[config.mk]
export PLATFORM = asap7
export DESIGN_NAME = psum_collector
export DESIGN_NICKNAME = d
export VERILOG_FILES = /design/src/rtl/pe_array_pkg.sv /design/src/rtl/psum_fifo.sv /design/src/rtl/psum_collector.sv
export SDC_FILE = /design/constraint.sdc
export NUM_CORES = 1
export LEC_CHECK = 0
export BUFFER_PORTS_ARGS = -buffer_cell BUFx2_ASAP7_75t_R
export CAP_MARGIN = 5
export CELL_PAD_IN_SITES_DETAIL_PLACEMENT = 1
export CELL_PAD_IN_SITES_GLOBAL_PLACEMENT = 2
export CORE_UTILIZATION = 39
export CORNER = TC
export CTS_BUF_LIST = BUFx8_ASAP7_75t_R
export CTS_CLUSTER_DIAMETER = 8
export DETAILED_ROUTE_END_ITERATION = 12
export PLACE_DENSITY = 0.84
export SETUP_SLACK_MARGIN = 2.0
export SLEW_MARGIN = 5
export SYNTH_ARGS = -nofsm -noshare
export SYNTH_HDL_FRONTEND = slang
export SYNTH_SLANG_ARGS = --single-unit
export TNS_END_PERCENT = 50
[constraint.sdc]
# times in ps, capacitances in fF
create_clock -name clk_i -period 440 [get_ports clk_i]
set_input_delay 22 -clock clk_i [delete_from_list [all_inputs] [get_ports clk_i]]
set_output_delay 22 -clock clk_i [all_outputs]
set_load 0.5 [all_outputs]
[src/rtl/pe_array_pkg.sv]
// rtl/pe_array_pkg.sv - shared types, widths and arithmetic helpers for the psum collector
package pe_array_pkg;

  localparam int TOP_BITS_C   = 2;
  localparam int BOT_BITS_C   = 14;
  localparam int DATA_WIDTH_C = TOP_BITS_C + BOT_BITS_C;

  typedef enum logic [1:0] {
    ST_IDLE,
    ST_RUN,
    ST_DONE
  } collector_state_e;

  // Number of valid-convolution outputs for one layer.
  function automatic int out_count(input int height, input int width, input int kernel);
    return (height - kernel + 1) * (width - kernel + 1);
  endfunction

  // Signed add clamped to the range of a w-bit two's-complement value (w <= 31).
  function automatic logic signed [31:0] sat_add(input logic signed [31:0] a,
                                                 input logic signed [31:0] b,
                                                 input int w);
    logic signed [32:0] sum;
    logic signed [32:0] hi;
    logic signed [32:0] lo;
    sum = 33'(a) + 33'(b);
    hi  = (33'sd1 <<< (w - 1)) - 33'sd1;
    lo  = -hi - 33'sd1;
    if (sum > hi) begin
      return hi[31:0];
    end else if (sum < lo) begin
      return lo[31:0];
    end
    return sum[31:0];
  endfunction

endpackage

[src/rtl/psum_fifo.sv]
// rtl/psum_fifo.sv - first-word-fall-through FIFO; a push into a full FIFO without a pop is dropped
module psum_fifo #(
  parameter int WIDTH = 8,
  parameter int DEPTH = 4
) (
  input  logic             clk_i,
  input  logic             rst_i,
  input  logic [WIDTH-1:0] in_tdata,
  input  logic             in_tvalid,
  output logic [WIDTH-1:0] out_tdata,
  output logic             out_tvalid,
  input  logic             out_tready,
  output logic             drop
);

  localparam int AW = $clog2(DEPTH);
  localparam logic [AW:0] FULL_CNT = (AW + 1)'(DEPTH);

  logic [WIDTH-1:0] mem_q [DEPTH];
  logic [AW-1:0]    wr_ptr_q;
  logic [AW-1:0]    rd_ptr_q;
  logic [AW:0]      count_q;
  logic             full;
  logic             empty;
  logic             push;
  logic             pop;

  // A pop frees the head slot this cycle, so a push at full still fits.
  always_comb begin
    full  = (count_q == FULL_CNT);
    empty = (count_q == '0);
    pop   = out_tready && !empty;
    push  = in_tvalid && (!full || pop);
    drop  = in_tvalid && full && !pop;
  end

  assign out_tvalid = !empty;
  assign out_tdata  = empty ? '0 : mem_q[rd_ptr_q];

  always_ff @(posedge clk_i) begin
    if (push) begin
      mem_q[wr_ptr_q] <= in_tdata;
    end
  end

  always_ff @(posedge clk_i) begin
    if (rst_i) begin
      wr_ptr_q <= '0;
      rd_ptr_q <= '0;
      count_q  <= '0;
    end else begin
      if (push) begin
        wr_ptr_q <= wr_ptr_q + AW'(1);
      end
      if (pop) begin
        rd_ptr_q <= rd_ptr_q + AW'(1);
      end
      case ({push, pop})
        2'b10:   count_q <= count_q + (AW + 1)'(1);
        2'b01:   count_q <= count_q - (AW + 1)'(1);
        default: count_q <= count_q;
      endcase
    end
  end

endmodule

[src/rtl/psum_collector.sv]
// rtl/psum_collector.sv - bias-add, saturate, quantise and buffer final psums into the ofmap buffer
// Optional ReLU on the saturated result when PSUM_RELU_EN is defined.
module psum_collector
  import pe_array_pkg::*;
#(
  parameter int G_BUF_ADDR_WIDTH = 10,
  parameter int G_BUF_DATA_WIDTH = 8,
  parameter int G_TOP_BITS       = TOP_BITS_C,
  parameter int G_BOT_BITS       = BOT_BITS_C,
  parameter int G_KERNEL_SIZE    = 5,
  parameter int G_IMAGE_HEIGHT   = 28,
  parameter int G_IMAGE_WIDTH    = 28,
  parameter int G_FIFO_DEPTH     = 4
) (
  input  logic                               clk_i,
  input  logic                               rst_i,
  input  logic                               start_i,
  input  logic [G_BUF_ADDR_WIDTH-1:0]        base_addr_i,
  input  logic [G_TOP_BITS+G_BOT_BITS-1:0]   bias_i,
  input  logic                               psum_vld_i,
  input  logic [G_TOP_BITS+G_BOT_BITS-1:0]   psum_i,
  input  logic                               buf_rdy_i,
  output logic                               buf_wr_en_o,
  output logic [G_BUF_ADDR_WIDTH-1:0]        buf_addr_o,
  output logic [G_BUF_DATA_WIDTH-1:0]        buf_wdata_o,
  output logic                               busy_o,
  output logic                               done_o,
  output logic                               overflow_o
);

  localparam int D         = G_TOP_BITS + G_BOT_BITS;
  localparam int OUT_COUNT = out_count(G_IMAGE_HEIGHT, G_IMAGE_WIDTH, G_KERNEL_SIZE);
  localparam int CNT_W     = $clog2(OUT_COUNT + 1);

  collector_state_e              state_q;
  logic                          s1_vld_q;
  logic [D-1:0]                  s1_data_q;
  logic signed [31:0]            sum_sat;
  logic [G_BUF_DATA_WIDTH-1:0]   quant;
  logic                          fifo_vld;
  logic                          fifo_drop;
  logic                          accept;
  logic                          run_psum;
  logic [G_BUF_ADDR_WIDTH-1:0]   addr_q;
  logic [CNT_W-1:0]              wr_cnt_q;

  assign run_psum = psum_vld_i && (state_q == ST_RUN);

  always_comb begin
    sum_sat = sat_add(32'(signed'(psum_i)), 32'(signed'(bias_i)), D);
  end

  always_ff @(posedge clk_i) begin
    if (rst_i) begin
      s1_vld_q  <= 1'b0;
      s1_data_q <= '0;
    end else begin
      s1_vld_q <= run_psum;
      if (run_psum) begin
        s1_data_q <= sum_sat[D-1:0];
      end
    end
  end

  // Keep the integer bits and the leading fraction bits; the rest is truncated.
  always_comb begin
    quant = s1_data_q[D-1 -: G_BUF_DATA_WIDTH];
`ifdef PSUM_RELU_EN
    if (s1_data_q[D-1]) begin
      quant = '0;
    end
`endif
  end

  psum_fifo #(
    .WIDTH (G_BUF_DATA_WIDTH),
    .DEPTH (G_FIFO_DEPTH)
  ) u_fifo (
    .clk_i      (clk_i),
    .rst_i      (rst_i),
    .in_tdata   (quant),
    .in_tvalid  (s1_vld_q),
    .out_tdata  (buf_wdata_o),
    .out_tvalid (fifo_vld),
    .out_tready (buf_rdy_i),
    .drop       (fifo_drop)
  );

  assign buf_wr_en_o = fifo_vld;
  assign accept      = fifo_vld && buf_rdy_i;
  assign buf_addr_o  = addr_q;

  always_ff @(posedge clk_i) begin
    if (rst_i) begin
      state_q    <= ST_IDLE;
      addr_q     <= '0;
      wr_cnt_q   <= '0;
      overflow_o <= 1'b0;
      busy_o     <= 1'b0;
      done_o     <= 1'b0;
    end else begin
      if (accept) begin
        addr_q   <= addr_q + G_BUF_ADDR_WIDTH'(1);
        wr_cnt_q <= wr_cnt_q + CNT_W'(1);
      end
      if (fifo_drop) begin
        overflow_o <= 1'b1;
      end
      case (state_q)
        ST_IDLE: begin
          if (start_i) begin
            state_q    <= ST_RUN;
            addr_q     <= base_addr_i;
            wr_cnt_q   <= '0;
            overflow_o <= 1'b0;
            busy_o     <= 1'b1;
          end
        end
        ST_RUN: begin
          if (accept && (wr_cnt_q == CNT_W'(OUT_COUNT - 1))) begin
            state_q <= ST_DONE;
            done_o  <= 1'b1;
          end
        end
        ST_DONE: begin
          state_q <= ST_IDLE;
          busy_o  <= 1'b0;
          done_o  <= 1'b0;
        end
        default: begin
          state_q <= ST_IDLE;
          busy_o  <= 1'b0;
          done_o  <= 1'b0;
        end
      endcase
    end
  end

endmodule

==> summary by stage, run 1 <==
Run status
The flow ran to the end, and the final reports show no timing, DRC or antenna violations.

Timing
The total count of hold-check failures in the final report is 0. The setup violation total in the final timing report is 0. Of the available clock period, the critical path in the final layout requires 0.8570. Setup repair after global routing left no endpoint under its margin. For the finished layout, the period the worst path requires is 377.1 ps. The timing-limited maximum frequency is 2652 MHz.

In this run the tightest slew margin relative to its limit is 0.5616. Across all setup checks in the final design, the least slack found is 62.94 ps. The transition at the pin with the smallest max-transition slack is 140.3 ps. The clock tree skew after final layout is 3.027 ps.

The total count of max-transition violations in the final report was 0. The total negative slack for setup checks is 0 ps.

Final layout
The repair_antennas step left the layout with diodes totalling 0. In the final layout, the share of cells above drive strength 1 is 0.3911. The number of fillers in the final layout is 1,005. The most common cell after layout, fill and taps aside is BUFx2_ASAP7_75t_R.

The area growth from synthesis to final layout is 15.86%. The top cell types in the final layout, fill and taps aside, are BUFx2_ASAP7_75t_R, DFFHQNx1_ASAP7_75t_R, AND3x1_ASAP7_75t_R. The final layout net count is 585. The final cell count without fillers is 632. The finished cells cover 69.68 um^2.

Worst setup path
Traced cell by cell, the critical path runs through AND3x2 -> INVx4 -> NAND2x2 -> OR4x1 -> OR4x1 -> OR4x1 -> XNOR2x1 -> AO32x1. At the worst endpoint, the arrival time is 425 ps. The worst setup path is captured at a flop. The sort of element at the start of the critical path is a flop.

Data on the critical path is required at its endpoint by 488 ps. The maximum fanout along the worst path is 10. The worst stage delay on the critical path is 76 ps.

The cell that appears most often on the critical path is OR4x1_ASAP7_75t_R. The type of the worst setup path is reg2reg. The number of cells traversed by the worst register-to-register path is 8. The critical-path cell with the highest stage delay is DFFHQNx1_ASAP7_75t_R.

Global route
The via count of the first global-routing pass was 4,314. The total track usage is 0.06894. The residual overflow from global routing is 0. The first global-routing pass estimated 1900 um of wire. Entering global routing, the biggest net connects 33 pins.

Detailed routing
After detailed routing, the average wire length per cell comes to 1.790 um. The highest metal layer with signal wires is M5. The via count is 4,232. Wire segments on M3 add up to 545 um in the final route.

The final wirelength is 1131 um. The count of nets left with antenna violations once routing finished came out at 0. The M2 layer wirelength in the final routing is 473 um. The pre-antenna-repair detailed-routing pass consisted of 4 iterations.

In the routed design, unresolved DRC markers number 0. The via density per instance is 6.696. Detailed routing placed a total of 65 um of wire on M4.

The DRC violation total after the first TritonRoute iteration is 103.

Logic synthesis
After synthesis the cells add up to 60.14 um^2. The dominant cell type by area after synthesis is DFFHQNx1_ASAP7_75t_R. The netlist uses 33 different library cells. The synthesized design contains 75 register bits. Among all flip-flop cells after synthesis, the most frequent one is DFFHQNx1_ASAP7_75t_R.

For this run, asynchronously set or reset flops after synthesis account for 0. Counting every net in the synthesized netlist gives 511. In the synthesized netlist, the number of instances is 463. The count of warnings emitted by yosys is 1. The share of the Yosys chip area taken by registers is 0.3636. By area the synthesized netlist is led by DFFHQNx1_ASAP7_75t_R, AND3x1_ASAP7_75t_R, AOI21x1_ASAP7_75t_R. The fraction of synthesized cell area taken by the top area cell type is 0.3636. The mean post-synth cell area is 0.1299 um^2.

Clock network
In this run, post-CTS repair resized a total of 0 instances. The later-pin clock latency in the skew report is 54 ps. CTS built an H-tree with a depth of 3. The total CTS buffers is 9. The count of buffers added by post-CTS timing repair for setup is 0. In this run the clock root is driven by a BUFx8_ASAP7_75t_R. The maximum clock insertion buffer count is 2. The clock-pin slew on the worst setup and hold paths is 16 ps.

TritonCTS built the clock tree. In this run, post-CTS hold repair placed 10 buffers. The clock drives 75 sinks.

Floorplan
The core area is 150.2 um^2. The die covers 207.9 um^2. The effective utilization at floorplan is 0.4003.

The floorplan has 45 rows. The die span in x is 14.42 um. The chip height is 14.42 um. 69 I/O pins were placed.

Power
The power per cell area is 7462 nW/um^2. The worst voltage drop across the vdd grid is 2.096 mV. The total design power is 0.5199 mW. The standby leakage power is 61.60 nW.

Placement
Including well taps, the total number of placed cells is 606. The placer congestion estimate is 0.5107. Timing analysis after detailed placement gives a worst setup slack of 68.78 ps.

Buffers placed on the I/O ports in this run total 68. The total cell area at the placement stage is 66.57 um^2. Once detailed placement completed, the half-perimeter wirelength came to 883.9 um.

Flow run
The tool flagged a number of max-cap violations equal to 0.

Min path
The worst hold path class is in2reg. The hold-critical path depth is 2.
==> path summary, 6_finish.rpt <==
kind	start	end	slack [ps]
worst min-delay path	rst_i	u_fifo.count_q[1]	2
worst max-delay path	u_fifo.count_q[2]	buf_addr_o[9]	63
worst max register to register	u_fifo.count_q[2]	buf_addr_o[9]	63
worst min register to register	u_fifo.mem_q[2][1]	u_fifo.mem_q[2][1]	53
==> synth_stat cells, types with 13 or more instances <==
cell type,number
NAND2x1_ASAP7_75t_R,36
OR2x2_ASAP7_75t_R,13
AO21x1_ASAP7_75t_R,24
AOI21x1_ASAP7_75t_R,36
XOR2x2_ASAP7_75t_R,17
AND3x1_ASAP7_75t_R,52
OA21x2_ASAP7_75t_R,14
OA211x2_ASAP7_75t_R,23
DFFHQNx1_ASAP7_75t_R,75
AND2x2_ASAP7_75t_R,18
INVx1_ASAP7_75t_R,42
BUFx2_ASAP7_75t_R,17
OR3x1_ASAP7_75t_R,16
==> through the flow <==
step                      hold slack (ps)    util
after floorplan                     28.98       -
after global placement              45.88  0.4431
after detailed placement            45.96  0.4431
after CTS                           2.769  0.4638
after global routing                4.185  0.4638
final                               1.825  0.4638
==> layout make-up <==
type | count | area, um^2 | share of cell area
clock buffer | 12 | 2.100 | 0.03013
clock inverter | 4 | 0.2770 | 0.003976
inverter | 43 | 1.925 | 0.02762
multi-input combinational | 325 | 34.76 | 0.4988
sequential | 75 | 21.87 | 0.3139
tap | 90 | 2.624 | 0.03766
timing repair buffer | 83 | 6.124 | 0.08788
==> sequential cells by signal, summed over array words and instances (netlist names), named ones only <==
register	flops
state_q	2
u_fifo.wr_ptr_q	2
wr_cnt_q	10
busy_o	1
done_o	1
s1_data_q	8
buf_addr_o	10
u_fifo.count_q	3
u_fifo.rd_ptr_q	2
s1_vld_q	1
overflow_o	1
u_fifo.mem_q	32
==> power by group <==
part | switching [mW] | internal (mW)
sequential | 0.0186 | 0.233
combinational | 0.0401 | 0.0596
clock | 0.0732 | 0.0951
total | 0.132 | 0.388
==> kinds of logic after synthesis <==
| family | Yosys count | synth area share |
|---|---|---|
| adders and majority gates | 13 | 0.02958 |
| DFF | 75 | 0.3636 |
| and+or+nand+nor | 157 | 0.2322 |
| xor gates and xnor gates | 26 | 0.06958 |
| AOI/OAI and AO/OA | 129 | 0.2465 |
| buffers and inverters | 63 | 0.05842 |
==> routing by layer <==
| metal | GRT usage | up-vias |
|---|---|---|
| M1 | - | 1766 |
| M2 | 0.1493 | 2298 |
| M3 | 0.1369 | 130 |
| M4 | 0.01951 | 38 |
| M5 | 0.03040 | 0 |
| M6 | 0 | 0 |
| M7 | 0 | - |
==> worst max-delay path, delay by kind of cell, from the launching register on <==
kind / cells / cell delay (ps)
xor+xnor: 1 / 23
compound gates: 1 / 30
simple gates: 5 / 219
buf+inv: 1 / 19
flops: 1 / 76
No activity file was read; power rests on OpenSTA's default activity.
==> run 2: changes to the inputs <==
--- a/config.mk
+++ b/config.mk
@@ -9,12 +9,14 @@
 export CAP_MARGIN = 5
 export CELL_PAD_IN_SITES_DETAIL_PLACEMENT = 1
 export CELL_PAD_IN_SITES_GLOBAL_PLACEMENT = 2
+export CORE_MARGIN = 1
 export CORE_UTILIZATION = 39
 export CORNER = TC
 export CTS_BUF_LIST = BUFx8_ASAP7_75t_R
 export CTS_CLUSTER_DIAMETER = 8
 export DETAILED_ROUTE_END_ITERATION = 12
-export PLACE_DENSITY = 0.84
+export PLACE_DENSITY = 0.87
+export RECOVER_POWER = 100
 export SETUP_SLACK_MARGIN = 2.0
 export SLEW_MARGIN = 5
 export SYNTH_ARGS = -nofsm -noshare
==> run 2 against run 1 <==
Sequential cell count stayed put. Clock skew is 0.47 ps higher. Wire length is 0.62% higher. Register-to-register slack worse by 19 ps. Fmax is 4.7% lower. Cell area is 0.67% lower. Setup slack worse by 19 ps. Combinational power hardly changed. Worst hold slack better by 1.9 ps. First-iteration DRC count is 11% lower. Global-route usage hardly changed.
==> summary by stage, run 2 (synthesized netlist as in run 1, its figures left out) <==
Power
The sequential cell fraction of total power was 0.504 (+0.020). The power per cell area is 7228 nW/um^2 (-3.1%). The standby leakage power is 60.78 nW (-1.3%). The internal power summed over all cells is 0.3724 mW (-4.0%).

The net switching component of the power is 0.1278 mW (-3.1%). The proportion of total power due to net switching came to 0.2554 (+0.001678). The worst voltage drop across the vdd grid is 2.027 mV (-3.3%).

The relative contribution of combinational cells to total power is 0.199 (+0.007). The fraction of power consumed by the clock network is 0.297 (-0.027).

Placement
The port buffer count was 68 (unchanged). The setup slack at placement is 68.75 ps (-0.03110 ps). The estimated wirelength of the detail-placed design was 884.5 um (about the same). The total cell area at the placement stage is 66.57 um^2 (unchanged). The number of placed instances, taps included is 606 (unchanged).

The placer congestion estimate was 0.5224 (+2.3%).

Timing
The total count of hold-check failures in the final report is 0 (unchanged). The tightest slew margin relative to the limit is 0.5622 (+0.0006190). The total negative slack for setup checks is 0 ps (unchanged). The setup violation total in the final timing report is 0 (unchanged).

The time the final worst path needs with I/O delays and setup is 395.7 ps (+18.68 ps). The clock tree skew after final layout is 3.493 ps (+0.4666 ps). The final worst slack is 44.26 ps (-18.68 ps).

The transition at the pin with the smallest max-transition slack was 140.1 ps (-0.1982 ps). Setup repair after global routing left no endpoint under its margin. The total count of max-transition violations in the final report came to 0 (unchanged).

The final cycle utilization of the critical path was 0.8994 (+0.04245). The worst hold-check slack is 3.732 ps (+1.907 ps). The timing-limited maximum frequency was 2527 MHz (-4.7%).

Worst setup path
The cell occurring most often along the worst timing path is OR4x1_ASAP7_75t_R. The worst stage delay on the critical path is 75 ps (about the same). STA classifies the critical path startpoint as a flop. The critical-path cell with the highest stage delay is DFFHQNx1_ASAP7_75t_R. In this run the critical register-to-register path is launched from u_fifo.count_q[2]. The maximum fanout along the worst path is 10 (unchanged). The arrival time reported for the critical path endpoint is 444 ps (+19 ps). The buffering stage count on the worst path with inverters included is 1 (unchanged).

The type of the worst setup path is reg2reg. The terminus of the critical flop-to-flop path is buf_addr_o[9]. Walking the worst path, the cells encountered are AND3x1 -> INVx4 -> NAND2x1 -> OR4x1 -> OR4x1 -> OR4x1 -> XNOR2x1 -> AO32x1. The required time of the worst setup path came to 488 ps (about the same). The cell class contributing the biggest share of worst-path delay is simple AND/OR/NAND/NOR gates. The endpoint class of the critical path is a flop.

The setup slack on the worst flop-to-flop path came to 44 ps (-19 ps). The number of cells traversed by the worst register-to-register path is 8 (unchanged).

Clock network
The clock sink count is 75 (unchanged). TritonCTS built the clock tree. The count of buffers added by post-CTS timing repair for setup was 0 (unchanged). Clock tree synthesis selected as its root buffer the cell BUFx8_ASAP7_75t_R. The clock-pin slew on the worst setup and hold paths is 15 ps (about the same). The total CTS buffers is 9 (unchanged).

The maximum clock insertion buffer count is 2 (unchanged). The total number of H-tree levels is 3 (unchanged). The later-pin clock latency in the skew report is 53 ps (about the same).

Global route
The residual overflow from global routing was 0 (unchanged). The wire length of the first global-routing pass was 1905 um (+0.26%). The M3 layer usage reported by global route was 0.1337 (-0.003205). The maximum number of pins on one net before global-route repair is 33 (unchanged). The M2 track utilization from global routing is 0.1551 (+0.005796). The M4 track utilization from global routing is 0.02065 (+0.001137). The via count of the first global-routing pass was 4,261 (-1.2%). The layer flagged by global routing as most heavily used is M2. The total track usage is 0.06884 (-0.0001073).

Final layout
The number of flip-flops in the largest register came to 32 (unchanged). The number of fillers in the final layout is 1,005 (unchanged). The final cell count without fillers is 631 (-0.16%).

The final layout net count is 585 (unchanged). Ranked by flip-flop count, first place goes to u_fifo.mem_q. Relative to the synthesized area, the layout overhead comes to 15.08%. The number of antenna diodes is 0 (unchanged). The library cell used most frequently in the layout, excluding fill and tap cells, is BUFx2_ASAP7_75t_R. The fraction of final layout cells with drive strength greater than 1 came to 0.3826 (-0.008519). The top cell types in the final layout, fill and taps aside, are BUFx2_ASAP7_75t_R, DFFHQNx1_ASAP7_75t_R, AND3x1_ASAP7_75t_R.

The cell area after layout is 69.21 um^2 (-0.67%).

Floorplan
The die span in x is 14.42 um (unchanged). The chip height is 14.42 um (unchanged). The effective utilization at floorplan is 0.4003 (unchanged).

The core area is 150.2 um^2 (unchanged). The overall die area is 207.9 um^2 (unchanged). The cell row count is 45 (unchanged). The I/O pin count is 69 (unchanged).

Min path
The hold-critical path depth was 2 (unchanged). The path with the worst hold slack has its endpoint at u_fifo.count_q[1]. The worst hold path begins at rst_i. The path class of the tightest hold or removal check is in2reg.

Flow run
The max-cap violation count is 0 (unchanged).

Detailed routing
The via density per instance came to 6.726 (+0.44%). The average wire per cell in the routed design is 1.803 um (+0.78%). The post-detailed-route count of antenna-violating nets is 0 (unchanged).

The detailed-route DRC error count is 0 (unchanged). The number of search-and-repair iterations in the first detailed-routing pass is 3 (-1). The DRC violation total after the first TritonRoute iteration is 92 (-11%). The final wirelength is 1138 um (+0.62%).

The via count is 4,244 (+0.28%).

Run status
The run finished with clean final reports.
==> run 2: changes by cell type in the layout (fill, tap and decap cells not counted), sizes merged <==
cell / previous run / this run
INV: 47 / 48
BUF: 95 / 93
==> run 2: per-layer routing <==
layer | vias to the layer above | part of all wire | wire [um]
M1 | 1765 | - | -
M2 | 2291 | 0.43 | 488
M3 | 151 | 0.48 | 541
M4 | 37 | 0.062 | 71
M5 | 0 | 0.032 | 36
M6 | 0 | 0 | 0
M7 | - | 0 | 0
==> run 2: worst max-delay path by stage <==
stage / to / from / cells after the start / slack, ps
6_report: buf_addr_o[9] / u_fifo.count_q[2] / 8 / 44
5_1_grt: buf_addr_o[9] / u_fifo.count_q[2] / 8 / 35
4_1_cts: buf_addr_o[9] / u_fifo.count_q[2] / 8 / 65
3_5_place_dp: buf_addr_o[9] / u_fifo.count_q[2] / 8 / 69
3_3_place_gp: buf_addr_o[9] / u_fifo.count_q[2] / 8 / 77
2_1_floorplan: wr_cnt_q[8] / u_fifo.count_q[1] / 8 / 99
==> run 2: power groups by stage <==
stage               clock network [mW]  logic (mW)  registers (mW)
global placement                     0      0.0972           0.258
floorplan                            0      0.0795           0.256
finish                           0.148      0.0997           0.252
detailed placement                   0      0.0988           0.259
CTS                              0.150       0.100           0.252
global route                     0.157       0.106           0.253
==> run 2: cell type report <==
type | instances | area (um^2) | share of cell area
Timing Repair Buffer | 83 | 6.094 | 0.08806
Sequential cell | 75 | 21.87 | 0.3160
Clock inverter | 5 | 0.2624 | 0.003792
Multi-Input combinational cell | 325 | 34.69 | 0.5012
Inverter | 43 | 1.925 | 0.02781
Tap cell | 90 | 2.624 | 0.03792
Clock buffer | 10 | 1.750 | 0.02528
==> run 2: what timing repair did <==
item | 4_1_cts | 5_1_grt
hold endpoints to repair | 10 | 0
gates resized for setup | 0 | 0
hold buffers | 10 | 0
==> run 2: per-stage QoR <==
step,power (mW),util
2_1_floorplan,0.3355,-
3_3_place_gp,0.3555,0.4431
3_5_place_dp,0.3575,0.4431
4_1_cts,0.5031,0.4613
5_1_grt,0.5157,0.4607
6_report,0.5002,0.4607
==> run 3: changes to the inputs <==
--- a/config.mk
+++ b/config.mk
@@ -9,13 +9,14 @@
 export CAP_MARGIN = 5
 export CELL_PAD_IN_SITES_DETAIL_PLACEMENT = 1
 export CELL_PAD_IN_SITES_GLOBAL_PLACEMENT = 2
+export CORE_ASPECT_RATIO = 1.2
 export CORE_MARGIN = 1
-export CORE_UTILIZATION = 39
+export CORE_UTILIZATION = 42
 export CORNER = TC
 export CTS_BUF_LIST = BUFx8_ASAP7_75t_R
 export CTS_CLUSTER_DIAMETER = 8
 export DETAILED_ROUTE_END_ITERATION = 12
-export PLACE_DENSITY = 0.87
+export PLACE_DENSITY = 0.85
 export RECOVER_POWER = 100
 export SETUP_SLACK_MARGIN = 2.0
 export SLEW_MARGIN = 5
==> constraint.sdc (replaced) <==
# times in ps, capacitances in fF
create_clock -name clk_i -period 479 [get_ports clk_i]
set_input_delay 23.95 -clock clk_i [delete_from_list [all_inputs] [get_ports clk_i]]
set_output_delay 23.95 -clock clk_i [all_outputs]
set_load 0.5 [all_outputs]
==> run 3 against run 2 <==
Fmax is 0.14% higher. Combinational power down 8.8%. Largest cell class unchanged. Register-to-register slack better by 40 ps. Clock power is 9% lower. Setup slack better by 40 ps. Global-route usage rose by 0.29 points. Sequential share of layout area is 0.080 points higher. Clock skew decreased by 0.55 ps. Die area fell by 6.1%. Core utilization increased by 3.0 points. Sequential cell count unchanged.
==> summary by stage, run 3 (synthesized netlist as in run 1, its figures left out) <==
Flow run
The max-cap violation count was 0 (unchanged).

Final layout
The fraction of final layout cells with drive strength greater than 1 was 0.3799 (-0.002737). The area used by multi-input combinational logic came to 34.69 um^2 (unchanged). The most common cell after layout, fill and taps aside is BUFx2_ASAP7_75t_R. The number of antenna diodes is 0 (unchanged). The final layout net count was 581 (-0.68%). The register with the most flip-flops in the final layout is u_fifo.mem_q. From synthesis to final layout, the design area changed by 14.79%. The total area of sequential cells came to 21.87 um^2 (unchanged).

The number of fillers in the final layout was 973 (-3.2%). The number of flip-flops in the largest register is 32 (unchanged). Leaving out fill and tap cells, the most frequent cells in the layout are BUFx2_ASAP7_75t_R, DFFHQNx1_ASAP7_75t_R, AND3x1_ASAP7_75t_R. The cell area after layout is 69.04 um^2 (-0.25%).

Detailed routing
The post-detailed-route count of antenna-violating nets was 0 (unchanged). The number of search-and-repair iterations in the first detailed-routing pass is 2 (-1). The via density per instance is 6.600 (-1.9%). The detailed-routed wire length on M3 came to 539 um (-0.37%). The DRC violation total after the first TritonRoute iteration is 58 (-37%). The average wire per cell in the routed design is 1.758 um (-2.5%). The M2 layer wirelength in the final routing is 447 um (-8.4%). The detailed-route DRC error count came to 0 (unchanged). The via count is 4,178 (-1.6%). The amount of wire on M4 after detailed routing is 84 um (+18%). The final wirelength is 1113 um (-2.2%).

Timing
The worst hold-check slack is 3.637 ps (-0.09506 ps). The clock tree skew after final layout is 2.948 ps (-0.5454 ps). The transition at the pin with the smallest max-transition slack is 269.9 ps (+129.8 ps). Setup repair after global routing left no endpoint under its margin. The time the final worst path needs with I/O delays and setup is 395.2 ps (-0.5602 ps). The setup violation total in the final timing report is 0 (unchanged). The final worst slack is 83.82 ps (+39.56 ps). The total count of hold-check failures in the final report is 0 (unchanged).

The final cycle utilization of the critical path is 0.8250 (-0.07440). The tightest slew margin relative to the limit is 0.1565 (-0.4057). The total count of max-transition violations in the final report is 0 (unchanged). The total negative slack for setup checks came to 0 ps (unchanged). The timing-limited maximum frequency was 2531 MHz (+0.14%).

Global route
The residual overflow from global routing is 0 (unchanged). The maximum number of pins on one net before global-route repair came to 33 (unchanged). The M2 track utilization from global routing came to 0.1502 (-0.004934). The M4 track utilization from global routing is 0.02963 (+0.008978). The M3 layer usage reported by global route is 0.1440 (+0.01029). The wire length of the first global-routing pass is 1854 um (-2.7%). The via count of the first global-routing pass is 4,153 (-2.5%). The total track usage is 0.07176 (+0.002928). The most congested layer reported by global routing is M2.

Power
The power per cell area came to 6620 nW/um^2 (-8.4%). The net switching component of the power is 0.1200 mW (-6.1%). The relative contribution of combinational cells to total power is 0.199 (about the same). The proportion of total power due to net switching is 0.2625 (+0.007108). The worst voltage drop across the vdd grid is 2.702 mV (+33%). The fraction of power consumed by the clock network was 0.295 (-0.002). The internal power summed over all cells is 0.3370 mW (-9.5%). The sequential cell fraction of total power is 0.506 (+0.002). The total design power is 0.4570 mW (-8.6%). The standby leakage power is 60.07 nW (-1.2%).

Placement
The setup slack at placement is 105.7 ps (+36.93 ps). The port buffer count is 68 (unchanged). The total cell area at the placement stage is 66.40 um^2 (-0.26%). The estimated wirelength of the detail-placed design is 884.7 um (about the same).

The placer congestion estimate was 0.5301 (+1.5%).

Clock network
The total CTS buffers is 9 (unchanged). The total number of H-tree levels is 3 (unchanged). The maximum clock insertion buffer count came to 2 (unchanged).

The root buffer cell is BUFx8_ASAP7_75t_R. TritonCTS built the clock tree. The clock-pin slew on the worst setup and hold paths was 15 ps (about the same). The count of buffers added by post-CTS timing repair for setup is 0 (unchanged).

The clock sink count is 75 (unchanged). The later-pin clock latency in the skew report is 53 ps (about the same).

Worst setup path
Traced cell by cell, the critical path runs through AND3x1 -> INVx4 -> NAND2x1 -> OR4x1 -> OR4x1 -> OR4x1 -> XNOR2x1 -> AO32x1. The most numerous cell type found on the critical path is OR4x1_ASAP7_75t_R. The worst stage delay on the critical path came to 80 ps (+5 ps). STA classifies the critical path startpoint as a flop. The maximum fanout along the worst path is 10 (unchanged). The endpoint class of the critical path is a flop.

The type of the worst setup path is reg2reg. The arrival time reported for the critical path endpoint is 443 ps (about the same). The slowest stage of the critical path is the DFFHQNx1_ASAP7_75t_R cell. The required time of the worst setup path was 527 ps (+39 ps).

Floorplan
The I/O pin count came to 69 (unchanged). The die span in x is 12.92 um (-10%). The core area was 140.7 um^2 (-6.4%). The cell row count was 48 (+6.7%). The chip height was 15.11 um (+4.8%). The effective utilization at floorplan was 0.4275 (+0.02726). The overall die area is 195.2 um^2 (-6.1%).

Min path
The tightest min-delay check is of the in2reg type.

Run status
The run finished with clean final reports.
## run 3: per-stage QoR
step / util / std cells
after detailed placement: 0.4720 / 608
after CTS: 0.4913 / 633
after global routing: 0.4908 / 633
after global placement: 0.4720 / 608
after floorplan: - / 463
final: 0.4908 / 633
## run 3: path summary, 6_finish.rpt
| path | start | endpoint | slack (ps) | depth (start not counted) |
|---|---|---|---|---|
| hold reg to reg | u_fifo.mem_q[2][3] | u_fifo.mem_q[2][3] | 53 | 1 |
| hold / removal | rst_i | u_fifo.count_q[1] | 4 | 2 |
| setup / recovery | u_fifo.count_q[1] | buf_addr_o[9] | 84 | 8 |
| setup reg to reg | u_fifo.count_q[1] | buf_addr_o[9] | 84 | 8 |
## run 3: worst max-delay path: cells and delay by family, from the launching register on
| family | cells | cell delay, ps |
|---|---|---|
| simple gates | 5 | 233 |
| flops | 1 | 80 |
| compound gates | 1 | 30 |
| xor+xnor | 1 | 24 |
| buf+inv | 1 | 21 |
## run 3: area by class of cell
class,instances,area share
multi-input cells,325,0.5024
flip-flops and latches,75,0.3168
repair buffers,79,0.08363
well taps,96,0.04055
inverters,43,0.02788
clock buffers,9,0.02281
clock inverters,6,0.005913
## run 3: timing repair
action / CTS / global route
hold buffers: 10 / 0
endpoints found under the hold margin: 10 / 0
resized for setup: 0 / 0
## run 3: power groups by stage
stage / Sequential [mW] / Combinational [mW] / Clock [mW]
finish: 0.231 / 0.0909 / 0.135
global route: 0.233 / 0.0963 / 0.143
global placement: 0.237 / 0.0893 / 0
detailed placement: 0.238 / 0.0906 / 0
floorplan: 0.235 / 0.0731 / 0
CTS: 0.232 / 0.0921 / 0.137
## run 3: per-layer routing
layer / vias to the layer above / share of wire
M7: - / 0
M6: 0 / 0
M5: 0 / 0.037
M4: 38 / 0.075
M3: 138 / 0.48
M2: 2243 / 0.40
M1: 1759 / -
